$ cat src/rtl/sclk_burst_ctrl_pkg.sv
// Shared definitions for divider-based serial clock blocks: state encoding
// and the default divider geometry.
package sclk_burst_ctrl_pkg;

    localparam int DEF_CNT_W    = 7;
    localparam int DEF_NCYC_W   = 5;
    localparam int DEF_DIV_HALF = 113;

    typedef enum logic {
        ST_IDLE = 1'b0,
        ST_RUN  = 1'b1
    } state_t;

endpackage

$ cat src/rtl/sclk_burst_ctrl_half_period_counter.sv
// Half-period counter: counts 0..limit while enabled and flags the wrap cycle.
// Dropping en clears the count so every burst starts on a fresh phase.
module half_period_counter
    import sclk_burst_ctrl_pkg::*;
#(
    parameter int CNT_W = DEF_CNT_W
) (
    input  logic             clk,
    input  logic             reset,
    input  logic             en,
    input  logic [CNT_W-1:0] limit,
    output logic             wrap,
    output logic [CNT_W-1:0] cnt
);

    assign wrap = en && (cnt == limit);

    always_ff @(posedge clk or posedge reset) begin
        if (reset) begin
            cnt <= '0;
        end else if (!en || wrap) begin
            cnt <= '0;
        end else begin
            cnt <= cnt + CNT_W'(1);
        end
    end

endmodule

$ cat src/rtl/sclk_burst_ctrl.sv
// Burst sequencer for a programmable half-period divider: emits N periods on
// s_clk, then parks s_clk low and pulses done. Ratio changes land on falls.
module sclk_burst_ctrl
    import sclk_burst_ctrl_pkg::*;
#(
    parameter int CNT_W       = DEF_CNT_W,
    parameter int NCYC_W      = DEF_NCYC_W,
    parameter int DIV_DEFAULT = DEF_DIV_HALF
) (
    input  logic              clk,
    input  logic              reset,
    input  logic              cfg_we,
    input  logic [CNT_W-1:0]  cfg_half,
    input  logic              start,
    input  logic [NCYC_W-1:0] ncycles,
    input  logic              abort,
    output logic              busy,
    output logic              done,
    output logic              s_clk,
    output logic              rise_stb,
    output logic              fall_stb
);

    state_t             state;
    state_t             state_n;
    logic [CNT_W-1:0]   half;
    logic [CNT_W-1:0]   pend_half;
    logic               pend_valid;
    logic [NCYC_W-1:0]  remaining;
    logic [CNT_W-1:0]   cnt;
    logic               wrap;
    logic               run_en;
    logic               rise_tog;
    logic               fall_tog;
    logic               last_fall;
    logic               accept;
    logic               zero_req;
    logic               run_abort;

    half_period_counter #(
        .CNT_W (CNT_W)
    ) u_half_cnt (
        .clk   (clk),
        .reset (reset),
        .en    (run_en),
        .limit (half),
        .wrap  (wrap),
        .cnt   (cnt)
    );

    // half only changes when cnt restarts at 0, so the count can never overshoot
    cnt_within_half: assert property (@(posedge clk) disable iff (reset) cnt <= half);

    always_comb begin
        state_n   = state;
        run_en    = (state == ST_RUN) && !abort;
        run_abort = (state == ST_RUN) && abort;
        rise_tog  = wrap && !s_clk;
        fall_tog  = wrap && s_clk;
        last_fall = fall_tog && (remaining <= NCYC_W'(1));
        accept    = (state == ST_IDLE) && start && !abort && (ncycles != '0);
        zero_req  = (state == ST_IDLE) && start && !abort && (ncycles == '0);
        case (state)
            ST_IDLE: if (accept) state_n = ST_RUN;
            ST_RUN:  if (abort || last_fall) state_n = ST_IDLE;
            default: state_n = ST_IDLE;
        endcase
    end

    always_ff @(posedge clk or posedge reset) begin
        if (reset) begin
            state <= ST_IDLE;
        end else begin
            state <= state_n;
        end
    end

    assign busy = (state == ST_RUN);

    always_ff @(posedge clk or posedge reset) begin
        if (reset) begin
            s_clk     <= 1'b0;
            rise_stb  <= 1'b0;
            fall_stb  <= 1'b0;
            done      <= 1'b0;
            remaining <= '0;
        end else begin
            rise_stb <= rise_tog;
            fall_stb <= fall_tog;
            done     <= zero_req || last_fall;
            if (!run_en) begin
                s_clk <= 1'b0;
            end else if (wrap) begin
                s_clk <= !s_clk;
            end
            if (accept) begin
                remaining <= ncycles;
            end else if (run_abort) begin
                remaining <= '0;
            end else if (fall_tog && (remaining != '0)) begin
                remaining <= remaining - NCYC_W'(1);
            end
        end
    end

    // In RUN every write is parked; it reaches half at the next fall, at abort,
    // or (for a write that coincided with the final fall) once back in IDLE.
    always_ff @(posedge clk or posedge reset) begin
        if (reset) begin
            half       <= CNT_W'(DIV_DEFAULT);
            pend_half  <= '0;
            pend_valid <= 1'b0;
        end else if (state == ST_IDLE) begin
            if (cfg_we) begin
                half <= cfg_half;
            end else if (pend_valid) begin
                half <= pend_half;
            end
            pend_valid <= 1'b0;
        end else begin
            if ((fall_tog || abort) && pend_valid) begin
                half <= pend_half;
            end
            if (cfg_we) begin
                pend_half  <= cfg_half;
                pend_valid <= 1'b1;
            end else if (fall_tog || abort) begin
                pend_valid <= 1'b0;
            end
        end
    end

endmodule

$ cat config.mk
export PLATFORM = asap7
export DESIGN_NAME = sclk_burst_ctrl
export DESIGN_NICKNAME = d
export VERILOG_FILES = /design/src/rtl/sclk_burst_ctrl_pkg.sv /design/src/rtl/sclk_burst_ctrl_half_period_counter.sv /design/src/rtl/sclk_burst_ctrl.sv
export SDC_FILE = /design/constraint.sdc
export NUM_CORES = 1
export LEC_CHECK = 0
export BUFFER_PORTS_ARGS = -buffer_cell BUFx3_ASAP7_75t_R
export CAP_MARGIN = 10
export CORE_ASPECT_RATIO = 1.75
export CORE_MARGIN = 1
export CORE_UTILIZATION = 40
export CORNER = WC
export CTS_CLUSTER_DIAMETER = 50
export DETAILED_ROUTE_END_ITERATION = 12
export PLACE_DENSITY_LB_ADDON = 0.2
export SYNTH_ARGS = -nofsm -noshare
export SYNTH_HDL_FRONTEND = slang
export SYNTH_HIERARCHICAL = 1
export SYNTH_MINIMUM_KEEP_SIZE = 0
export SYNTH_SLANG_ARGS = --single-unit
$ cat constraint.sdc
# times in ps, capacitances in fF
create_clock -name clk -period 730 [get_ports clk]
set_clock_uncertainty 5 [all_clocks]
set_input_delay 146 -clock clk [delete_from_list [all_inputs] [get_ports clk]]
set_output_delay 146 -clock clk [all_outputs]
set_load 10 [all_outputs]
Word-level counts from Yosys, hierarchy flattened. Cells that the tools add are included.

Bits in registers: 32. Bits in latches: 0. RAM bits: 0. Memory bits (read-only): 0. Input bits: 17. Output and inout port bits: 5. Memories: 0.

Add/subtract/negate cells: 2. Multiply operators: 0. Divide/modulo/power cells: 0. Order comparisons: 1. Eq/ne operators: 4. Shift-type cells: 0. Muxes and demuxes: 16. Bitwise operators: 1. Reductions and logical operators: 26.

Operator list (count): two-way mux 7 bit (5); two-way mux 5 bit (3); logical AND 1 bit (12); nonzero test 5 bit (2); adder 7 x 1 -> 7 bit, second input constant (1); equality test 7 bit (1); two-way mux 1 bit (7); nonzero test 3 bit (2); <= comparator 5 x 1 -> 1 bit, second input constant (1); zero test 5 bit (1); subtractor 5 x 1 -> 5 bit, second input constant (1); logical OR 1 bit (4); inequality test 2 x 1 -> 1 bit, second input constant (2); AND reduction 2 bit (2); zero test 1 bit (3); inequality test 3 x 2 -> 1 bit, second input constant (1); case mux 1 bit (2 select lines) (1); inverter 1 bit (1).

Logic depth before layout (Yosys ltp). Gate-level depths: netlist of run 1.

Depth after elaboration: 8. Gate-level depth with buffers: 9. Depth with buffers taken out: 8.

Hierarchy. Netlist of run 1, hierarchy kept.

Modules (own cells, without submodules): sclk_burst_ctrl (times used 1, cells each 143, area each 20.091 µm², sequential area each 9.477 µm²); half_period_counter (times used 1, cells each 54, area each 8.077 µm², sequential area each 2.654 µm²).

Worst setup path before layout of run 1. OpenSTA, ideal clock, no wires.

Kind: reg-to-reg. Start: reg half[3]. End: reg half[0]. Setup time: 40.6 ps. Arrival time: 479.7 ps. Data required time: 684.4 ps. Slack: 204.6 ps. Stages on the path, launching flop included: 9. Path buffers: 0. Cell sequence: DFFASRHQNx1 -> INVx1 -> XNOR2x2 -> OR4x2 -> NOR3x1 -> INVx1 -> OAI21x1 -> NAND2x1 -> OAI21x1.

Longest elaborated chain between the ends: 7.

Ends and longest elaborated chain: start: declaration (RTL line sclk_burst_ctrl.sv:26) `logic [CNT_W-1:0] half;`; start signal: assignment (RTL line sclk_burst_ctrl.sv:110) `half <= CNT_W'(DIV_DEFAULT);`; start signal: assignment (RTL line sclk_burst_ctrl.sv:115) `half <= cfg_half;`; start signal: assignment (RTL line sclk_burst_ctrl.sv:117) `half <= pend_half;`; equality test 7 bit (RTL line sclk_burst_ctrl_half_period_counter.sv:16) `assign wrap = en && (cnt == limit);`; logical AND 1 bit (RTL line sclk_burst_ctrl_half_period_counter.sv:16); net wrap (RTL line sclk_burst_ctrl.sv:31) `logic wrap;`; logical AND 1 bit (RTL line sclk_burst_ctrl.sv:59) `fall_tog = wrap && s_clk;`; logical OR 1 bit (RTL line sclk_burst_ctrl.sv:121) `if ((fall_tog || abort) && pend_valid) begin`; logical AND 1 bit (RTL line sclk_burst_ctrl.sv:121); inequality test 2 x 1 -> 1 bit (no line); AND reduction 2 bit (no line).

The timed path passes the listed nets, and every way through them passes these cells. A chain may end at the register's enable or synchronous reset.

Worst setup path after layout of run 1.
Start: reg u_half_cnt.cnt[0]. End: reg half[4].

Longest elaborated chain between the ends: 7.

Ends and longest elaborated chain: start: declaration (RTL line sclk_burst_ctrl_half_period_counter.sv:13) `output logic [CNT_W-1:0] cnt`; start signal: assignment (RTL line sclk_burst_ctrl_half_period_counter.sv:24) `cnt <= cnt + CNT_W'(1);`; equality test 7 bit (RTL line sclk_burst_ctrl_half_period_counter.sv:16); logical AND 1 bit (RTL line sclk_burst_ctrl_half_period_counter.sv:16); net wrap (RTL line sclk_burst_ctrl.sv:31); logical AND 1 bit (RTL line sclk_burst_ctrl.sv:59); logical OR 1 bit (RTL line sclk_burst_ctrl.sv:121); logical AND 1 bit (RTL line sclk_burst_ctrl.sv:121); inequality test 2 x 1 -> 1 bit (no line); AND reduction 2 bit (no line); end signal: assignment (RTL line sclk_burst_ctrl.sv:115); end signal: assignment (RTL line sclk_burst_ctrl.sv:117); end signal: assignment (RTL line sclk_burst_ctrl.sv:122) `half <= pend_half;`.

The timed path passes the listed nets, and every way through them passes these cells.

==> results.json, run 1 <==
{
  "status": "finished clean",
  "drc_errors": 0,
  "worstMarginPinSlew_ps": 205.4,
  "final_nets": 253,
  "power_uw": 110.0,
  "fp.dieW_um": 8.323,
  "initial_core_util_pct": 41.38,
  "ioPinCount": 22,
  "cp-end-kind": "flip-flop",
  "place_congestion": 0.4972,
  "clock_sink_count": 32,
  "cts_tree": "built",
  "grt_busiest_layer": "M3",
  "rrSetupSlack_ps": 153,
  "postRouteAntennaNets": 0,
  "drt-initial-drc-count": 40,
  "r2r_end": "half[4]",
  "cts_hold_buf": 0,
  "rsz0062_at_grt": "false",
  "multi_input_area_um2": 12.73,
  "antenna_cells": 0,
  "fmax_ghz": 1.733,
  "worst-path-max-fanout": 10,
  "hold_path.class": "input pin to async pin",
  "start_kind": "flip-flop",
  "slew_violations": 0,
  "fp.dieH_um": 13.07,
  "r2r_start": "u_half_cnt/cnt[0]",
  "cp-endpoint": "half[4]",
  "routedWlPerCell_um": 1.386,
  "die_area_um2": 108.7,
  "grtUsagem3_pct": 12.00,
  "grt_overflow": 0,
  "io_buffers": 21,
  "drv_cap": 0,
  "leakagePower_uw": 0.2889,
  "worstSetupStartpoint": "u_half_cnt/cnt[0]",
  "powerDensity_nw_per_um2": 3393,
  "vias_per_cell": 5.589,
  "fin_crit_sh_pct": 79.05,
  "fin_setup_tns_ps": 0,
  "h-tree-depth": 2,
  "syn_avg_cell_area_um2": 0.1450,
  "core-area_um2": 67.65,
  "grt_util_m4_pct": 1.941,
  "final-seq-area_um2": 12.13,
  "via_count": 1766,
  "cts_resized": 0,
  "clk_pin_slew_worst_paths_ps": 30,
  "grt_pass1_wl_um": 765,
  "arrival_ps": 615,
  "root_buffer": "BUFx4",
  "grt_usage_pct": 5.587,
  "area_growth_pct": 15.83,
  "grt.m2_usage_pct": 10.88,
  "num-fill-cells": 378,
  "finalCriticalPeriod_ps": 577.1,
  "reg2reg_depth": 7,
  "cts_max_path_buffers": 2,
  "relSlewSlack_pct": 35.82,
  "cts_buffers": 5,
  "cts_setup_buffers": 0,
  "firstDrtPassIters": 4,
  "grt_max_degree": 19,
  "irDropWorstVdd_v": 0.0008727,
  "crit_type": "flip-flop to flip-flop",
  "setup_viol": 0,
  "insertion_delay_ps": 77,
  "synth_warnings": 33,
  "layout-drive-gt1-share_pct": 27.54,
  "synth_area_um2": 27.99,
  "finalHoldViolCount": 0,
  "cp.required_ps": 768,
  "synthCells": 193,
  "grt_pass1_vias": 1783,
  "dp_hpwl_um": 350.9,
  "routed_wl_um": 438,
  "fp-row-count": 40
}
==> worst max-delay path: stages (launching register included) <==
cell and delay (ps):
DFFASRHQNx1 133, XNOR2x1 47, OR4x2 92, NOR3x1 42, INVx1 48, OAI21x1 69
NAND2x1 70, OAI21x1 33
==> worst min path at each step <==
stage | endpoint | cells after the start
floorplan | half[0] | 2
global placement | half[2] | 2
detailed placement | half[5] | 2
CTS | u_half_cnt/cnt[0] | 2
global route | u_half_cnt/cnt[0] | 2
finish | u_half_cnt/cnt[3] | 2
==> final cells by class <==
cell class,instances,share of cell area [%]
Clock buffer,7,2.428
Inverter,26,3.507
Multi-Input combinational cell,117,39.25
Sequential cell,32,37.41
Tap cell,80,7.194
Tie cell,32,4.317
Timing Repair Buffer,22,5.890
==> per-stage QoR <==
step / util (%) / hold WS, ps / instances / worst slack (ps) / cell area, µm²
after floorplan: - / 91.75 / 223 / 204.6 / 29.31
after global placement: 46.77 / 95.17 / 309 / 163.1 / 31.64
after detailed placement: 46.77 / 95.02 / 309 / 156.7 / 31.64
after CTS: 47.93 / 76.69 / 316 / 150.5 / 32.43
after global routing: 47.93 / 77.71 / 316 / 130.7 / 32.43
final: 47.93 / 76.65 / 316 / 152.9 / 32.43
==> flip-flops by register name, summed over array words and instances, names as in the netlist <==
name and count:
half 7, pend_half 7, pend_valid 1, fall_stb 1
done 1, remaining 5, u_half_cnt/cnt 7, busy 1
s_clk 1, rise_stb 1
==> metal layers <==
metal | share of wire [%] | wire length (µm) | vias to the layer above
M7 | 0 | 0 | -
M6 | 0 | 0 | 0
M5 | 3.9 | 17 | 0
M4 | 6.8 | 30 | 18
M3 | 55 | 239 | 72
M2 | 34 | 149 | 985
M1 | - | - | 691
==> power by group <==
group | internal (µW) | total, µW | switching [µW] | leakage, µW
clock network | 15.2 | 27.7 | 12.5 | 0.0134
logic | 17.8 | 35.9 | 17.9 | 0.204
registers | 41.1 | 46.4 | 5.30 | 0.0714
total | 74.0 | 110 | 35.7 | 0.289
==> layout by cell type (no fill, tap or decap), types with 3 or more instances in the layout <==
cell / n
NAND2x1: 13
AO21x1: 16
TIEHIx1: 32
OA21x2: 10
OA211x2: 7
AO32x1: 3
INVx1: 26
OR3x1: 5
XNOR2x2: 6
NOR2x1: 9
OAI21x1: 10
AND3x1: 5
XNOR2x1: 4
DFFASRHQNx1: 32
AND2x2: 7
OR4x1: 5
BUFx4: 5
AOI211x1: 3
BUFx3: 21
(Power assumes the default switching activity.)
==> inputs of run 2 (changes only) <==
--- a/config.mk
+++ b/config.mk
@@ -5,6 +5,7 @@
 export SDC_FILE = /design/constraint.sdc
 export NUM_CORES = 1
 export LEC_CHECK = 0
+export ABC_AREA = 1
 export BUFFER_PORTS_ARGS = -buffer_cell BUFx3_ASAP7_75t_R
 export CAP_MARGIN = 10
 export CORE_ASPECT_RATIO = 1.75
==> constraint.sdc (replaced) <==
# times in ps, capacitances in fF
create_clock -name clk -period 570 [get_ports clk]
set_clock_uncertainty 5 [all_clocks]
set_input_delay 114 -clock clk [delete_from_list [all_inputs] [get_ports clk]]
set_output_delay 114 -clock clk [all_outputs]
set_load 10 [all_outputs]
==> run 2 against run 1 <==
  * Global-route usage grew 0.075 points
  * Count of clock-buffer cells in the layout stayed put
  * Critical path depth is 4 higher
  * Sequential power up 38%
  * Final cell count up 7.9%
  * Combinational power rose by 85%
  * Worst setup slack got worse by 93 ps
  * First-iteration DRC count decreased by 50%
  * Clock power is 37% higher
  * Critical path type unchanged
  * Critical endpoint is now half[3]
  * Largest power group is now combinational cells
==> results.json, run 2 <==
{
  "crit_type": "flip-flop to flip-flop",
  "switchingPower_uw": 62.64,
  "drt-initial-drc-count": 20,
  "clock_sink_count": 32,
  "grt_usage_pct": 5.661,
  "ioPinCount": 22,
  "irDropWorstVdd_v": 0.001128,
  "cts_tree": "built",
  "routedWlPerCell_um": 1.314,
  "switching_share_pct": 37.21,
  "status": "finished clean",
  "relSlewSlack_pct": 35.05,
  "fp-row-count": 41,
  "drv_cap": 0,
  "synth_warnings": 33,
  "cts_hold_buf": 0,
  "initial_core_util_pct": 41.05,
  "cp_cell_sequence": "XNOR2x1, NOR2x1, NAND2x1, NOR2x1, AND2x2, AND2x6, NOR2x2, AO21x1, BUFx3, NAND2x1, OAI21x1",
  "fp.dieW_um": 8.431,
  "firstDrtPassIters": 3,
  "arrival_ps": 554,
  "drc_errors": 0,
  "h-tree-depth": 2,
  "setup_viol": 0,
  "rsz0062_at_grt": "false",
  "critPathSlowestCell": "DFFASRHQNx1",
  "worstMarginPinSlew_ps": 207.8,
  "fin_setup_tns_ps": 0,
  "r2r_end": "half[3]",
  "grt_overflow": 0,
  "grt_max_degree": 16,
  "p_int_uw": 105.4,
  "vias_per_cell": 5.026,
  "fmax_ghz": 1.959,
  "start_kind": "flip-flop",
  "p_clk_share_pct": 22.6,
  "clk_pin_slew_worst_paths_ps": 32,
  "rrSetupSlack_ps": 60,
  "place_congestion": 0.5214,
  "fin_area_um2": 34.88,
  "via_count": 1714,
  "synth_area_um2": 28.96,
  "worst-path-max-fanout": 14,
  "slew_violations": 0,
  "cts_buffers": 5,
  "final_nets": 275,
  "finalHoldViolCount": 0,
  "insertion_delay_ps": 78,
  "syn_avg_cell_area_um2": 0.1433,
  "finalCriticalPeriod_ps": 510.4,
  "cts_setup_buffers": 0,
  "core-area_um2": 70.54,
  "cp-end-kind": "flip-flop",
  "reg_top3": "half x7, pend_half x7, u_half_cnt/cnt x7",
  "hold_path.class": "input pin to async pin",
  "dp_hpwl_um": 367.8,
  "antenna_cells": 0,
  "powerDensity_nw_per_um2": 4827,
  "leakagePower_uw": 0.3111,
  "cp_slowest_stage_delay_ps": 118,
  "cp.required_ps": 613,
  "area_growth_pct": 20.44,
  "root_buffer": "BUFx4",
  "cts_max_path_buffers": 2,
  "final_cell_mix": "NOR2x1 (32), DFFASRHQNx1 (32), TIEHIx1 (32)",
  "worstSetupStartpoint": "u_half_cnt/cnt[2]",
  "die_area_um2": 111.7,
  "seqPwrFrac_pct": 37.9,
  "cp-endpoint": "half[3]",
  "wl_m4_um": 22,
  "reg2reg_depth": 11,
  "postRouteAntennaNets": 0,
  "grt_pass1_wl_um": 788,
  "routed_wl_um": 448,
  "synthCells": 202,
  "layout-drive-gt1-share_pct": 24.32,
  "cts_resized": 0,
  "hold_ws_ps": 42.62,
  "place_ws_ps": 63.17,
  "drt-m2-wl_um": 161,
  "io_buffers": 21,
  "wl_m3_um": 248,
  "placed_area_um2": 34.02,
  "setup_slack_ps": 59.59,
  "combPwrFrac_pct": 39.5,
  "grt_pass1_vias": 1726,
  "fin_crit_sh_pct": 89.54,
  "fp.dieH_um": 13.25,
  "r2r_start": "u_half_cnt/cnt[2]"
}
==> run 2: worst min-delay path by stage <==
stage	start	endpoint	slack (ps)
2_1_floorplan	half[4]	half[4]	99
3_3_place_gp	half[4]	half[4]	104
3_5_place_dp	pend_half[3]	half[3]	104
4_1_cts	reset	u_half_cnt/cnt[5]	43
5_1_grt	reset	u_half_cnt/cnt[5]	42
6_report	reset	u_half_cnt/cnt[5]	43
==> run 2: cell type report <==
type / instances / area, µm²
clock inverter: 1 / 0.07290
tie: 32 / 1.400
fill: 402 / 35.66
tap: 82 / 2.391
multi-input combinational: 132 / 14.54
inverter: 30 / 1.400
clock buffer: 7 / 0.7873
sequential: 32 / 12.13
timing repair buffer: 25 / 2.158
==> run 2: power groups by stage <==
stage          Clock [µW]  Sequential, µW  Combinational [µW]
6_report             38.0            63.8                66.5
5_1_grt              40.8            64.7                70.3
4_1_cts              38.9            63.9                67.1
3_5_place_dp            0            65.0                66.8
3_3_place_gp            0            64.8                66.6
2_1_floorplan           0            63.5                61.1
==> run 2: per-stage QoR <==
stage / utilization, % / total power, µW / cells
6_report: 49.44 / 168.4 / 341
5_1_grt: 49.44 / 175.8 / 341
3_5_place_dp: 48.22 / 131.7 / 333
2_1_floorplan: - / 124.7 / 232
4_1_cts: 49.44 / 169.9 / 341
3_3_place_gp: 48.22 / 131.5 / 333
==> run 2: layer usage <==
layer	global-route usage, %	part of all wire, %	up-vias
M1	-	-	701
M2	11.11	36	956
M3	12.09	55	41
M4	2.181	4.9	14
M5	2.276	3.6	2
M6	0	0	0
M7	0	0	-
==> run 2: critical path: cells and delay by family, from the launching register on <==
family,cells,cell delay (ps)
AOI/OAI and AO/OA,2,40
xor gates and xnor gates,1,51
buffers and inverters,1,58
DFF,1,118
and+or+nand+nor,7,203
==> inputs of run 3 (changes only) <==
--- a/config.mk
+++ b/config.mk
@@ -5,7 +5,6 @@
 export SDC_FILE = /design/constraint.sdc
 export NUM_CORES = 1
 export LEC_CHECK = 0
-export ABC_AREA = 1
 export BUFFER_PORTS_ARGS = -buffer_cell BUFx3_ASAP7_75t_R
 export CAP_MARGIN = 10
 export CORE_ASPECT_RATIO = 1.75
@@ -15,6 +14,7 @@
 export CTS_CLUSTER_DIAMETER = 50
 export DETAILED_ROUTE_END_ITERATION = 12
 export PLACE_DENSITY_LB_ADDON = 0.2
+export RECOVER_POWER = 25
 export SYNTH_ARGS = -nofsm -noshare
 export SYNTH_HDL_FRONTEND = slang
 export SYNTH_HIERARCHICAL = 1
==> run 3 against run 2 <==
  * Final cell count is 5.3% lower
  * Fmax is 2.4% lower
  * Critical path type unchanged
  * Sequential power is 7.2% lower
==> results.json, run 3 (synthesized netlist as in run 1, its figures left out) <==
{
  "cts_resized": 0,
  "cp_cell_sequence": "INVx1, XNOR2x2, OR4x2, NOR3x1, INVx1, OR3x1, OR4x1, AO32x1",
  "critPathSlowestCell": "DFFASRHQNx1",
  "cp.required_ps": 636,
  "post-route-util_pct": 48.62,
  "place_ws_ps": 52.01,
  "cp_slowest_stage_delay_ps": 96,
  "grt_usage_pct": 5.651,
  "final_nets": 259,
  "fin_crit_sh_pct": 91.77,
  "final_cell_mix": "DFFASRHQNx1 (32), TIEHIx1 (32), INVx1 (26)",
  "irDropWorstVdd_v": 0.001014,
  "multi_input_area_um2": 12.73,
  "fp.dieH_um": 13.07,
  "powerDensity_nw_per_um2": 4331,
  "io_buffers": 21,
  "relSlewSlack_pct": 36.18,
  "die_area_um2": 108.7,
  "cp_top_family": "simple AND/OR/NAND/NOR gates",
  "vias_per_cell": 5.483,
  "root_buffer": "BUFx4",
  "via_count": 1771,
  "routed_wl_um": 445,
  "postRouteAntennaNets": 0,
  "fp.dieW_um": 8.323,
  "cts_tree": "built",
  "cts_hold_buf": 0,
  "drv_cap": 0,
  "drt-initial-drc-count": 23,
  "fin_setup_tns_ps": 0,
  "worstMarginPinSlew_ps": 204.2,
  "area_growth_pct": 17.50,
  "worst-path-max-fanout": 8,
  "slew_violations": 0,
  "ioPinCount": 22,
  "grt_max_degree": 16,
  "antenna_cells": 0,
  "cts_max_path_buffers": 2,
  "insertion_delay_ps": 78,
  "hold_ws_ps": 47.98,
  "crit_type": "flip-flop to flip-flop",
  "clk_pin_slew_worst_paths_ps": 30,
  "hold_path.class": "input pin to async pin",
  "place_congestion": 0.4918,
  "cts_buffers": 5,
  "final-seq-area_um2": 12.13,
  "dp.cells": 315,
  "final_cells": 323,
  "layout-drive-gt1-share_pct": 29.63,
  "cp-end-kind": "flip-flop",
  "num-fill-cells": 353,
  "grt_pass1_wl_um": 769,
  "h-tree-depth": 2,
  "rsz0062_at_grt": "false",
  "initial_core_util_pct": 41.38,
  "crit_buf_inv": 2,
  "start_kind": "flip-flop",
  "setup_slack_ps": 46.92,
  "finalCriticalPeriod_ps": 523.1,
  "core-area_um2": 67.65,
  "clock_sink_count": 32,
  "fmax_ghz": 1.912,
  "fp-row-count": 40,
  "finalHoldViolCount": 0,
  "grt_overflow": 0,
  "drc_errors": 0,
  "arrival_ps": 589,
  "crit_top_cell": "INVx1",
  "dp_hpwl_um": 355.1,
  "cts_setup_buffers": 0,
  "status": "finished clean",
  "reg_top3": "half x7, pend_half x7, u_half_cnt/cnt x7",
  "routedWlPerCell_um": 1.378,
  "leakagePower_uw": 0.2961,
  "grt_pass1_vias": 1784,
  "firstDrtPassIters": 4,
  "setup_viol": 0
}
[run 3: changes by cell type in the layout (fill, tap and decap cells not counted), moves of 7 or more]
cell | previous run | this run
NOR2x1 | 32 | 9
BUFx2 | 3 | 10
NAND3x1 | 9 | 0
OA21x2 | 3 | 10
OA211x2 | 0 | 7
XOR2x2 | 8 | 1
[run 3: path summary, 6_finish.rpt]
check / start / to / slack, ps / cells past startpoint
max in group asynchronous: reset / done / 343 / 3
hold reg to reg: half[1] / half[1] / 94 / 2
min in group clk: ncycles[3] / remaining[3] / 59 / 2
hold / removal: reset / u_half_cnt/cnt[6] / 48 / 2
setup reg to reg: half[3] / remaining[3] / 47 / 8
setup / recovery: half[3] / remaining[3] / 47 / 8
[run 3: area by class of cell]
class                      instances  share of cell area (%)
clock buffer                       8                   2.527
inverter                          26                   3.457
multi-input combinational        117                   38.70
sequential                        32                   36.88
tap                               80                   7.092
tie                               32                   4.255
timing repair buffer              28                   7.092
[run 3: worst register-to-register path, stage by stage, from the launching register on]
cell and delay (ps):
DFFASRHQNx1 96, INVx1 22, XNOR2x2 54, OR4x2 89, NOR3x1 43, INVx1 48
OR3x1 52, OR4x1 58, AO32x1 48
[run 3: metrics by stage]
stage	total power, µW	area [µm²]
3_5_place_dp	107.2	32.08
4_1_cts	143.8	32.91
6_report	142.5	32.89
5_1_grt	148.7	32.89
2_1_floorplan	102.2	29.31
3_3_place_gp	107.2	32.08
[run 3: power by group]
| part | total, µW | leakage [µW] | internal [µW] | switching (µW) |
|---|---|---|---|---|
| registers | 59.2 | 0.0714 | 52.6 | 6.56 |
| clock network | 36.4 | 0.0134 | 19.6 | 16.8 |
| logic | 46.8 | 0.211 | 23.5 | 23.1 |
| total | 142 | 0.296 | 95.7 | 46.5 |
[run 3: routing by layer]
metal  up-vias  track usage [%]  wire length [µm]
M3          66            12.50               248
M7           -                0                 0
M2         983            10.28               146
M6           0                0                 0
M4          20            2.019                31
M5           0            2.786                19
M1         702                -                 -
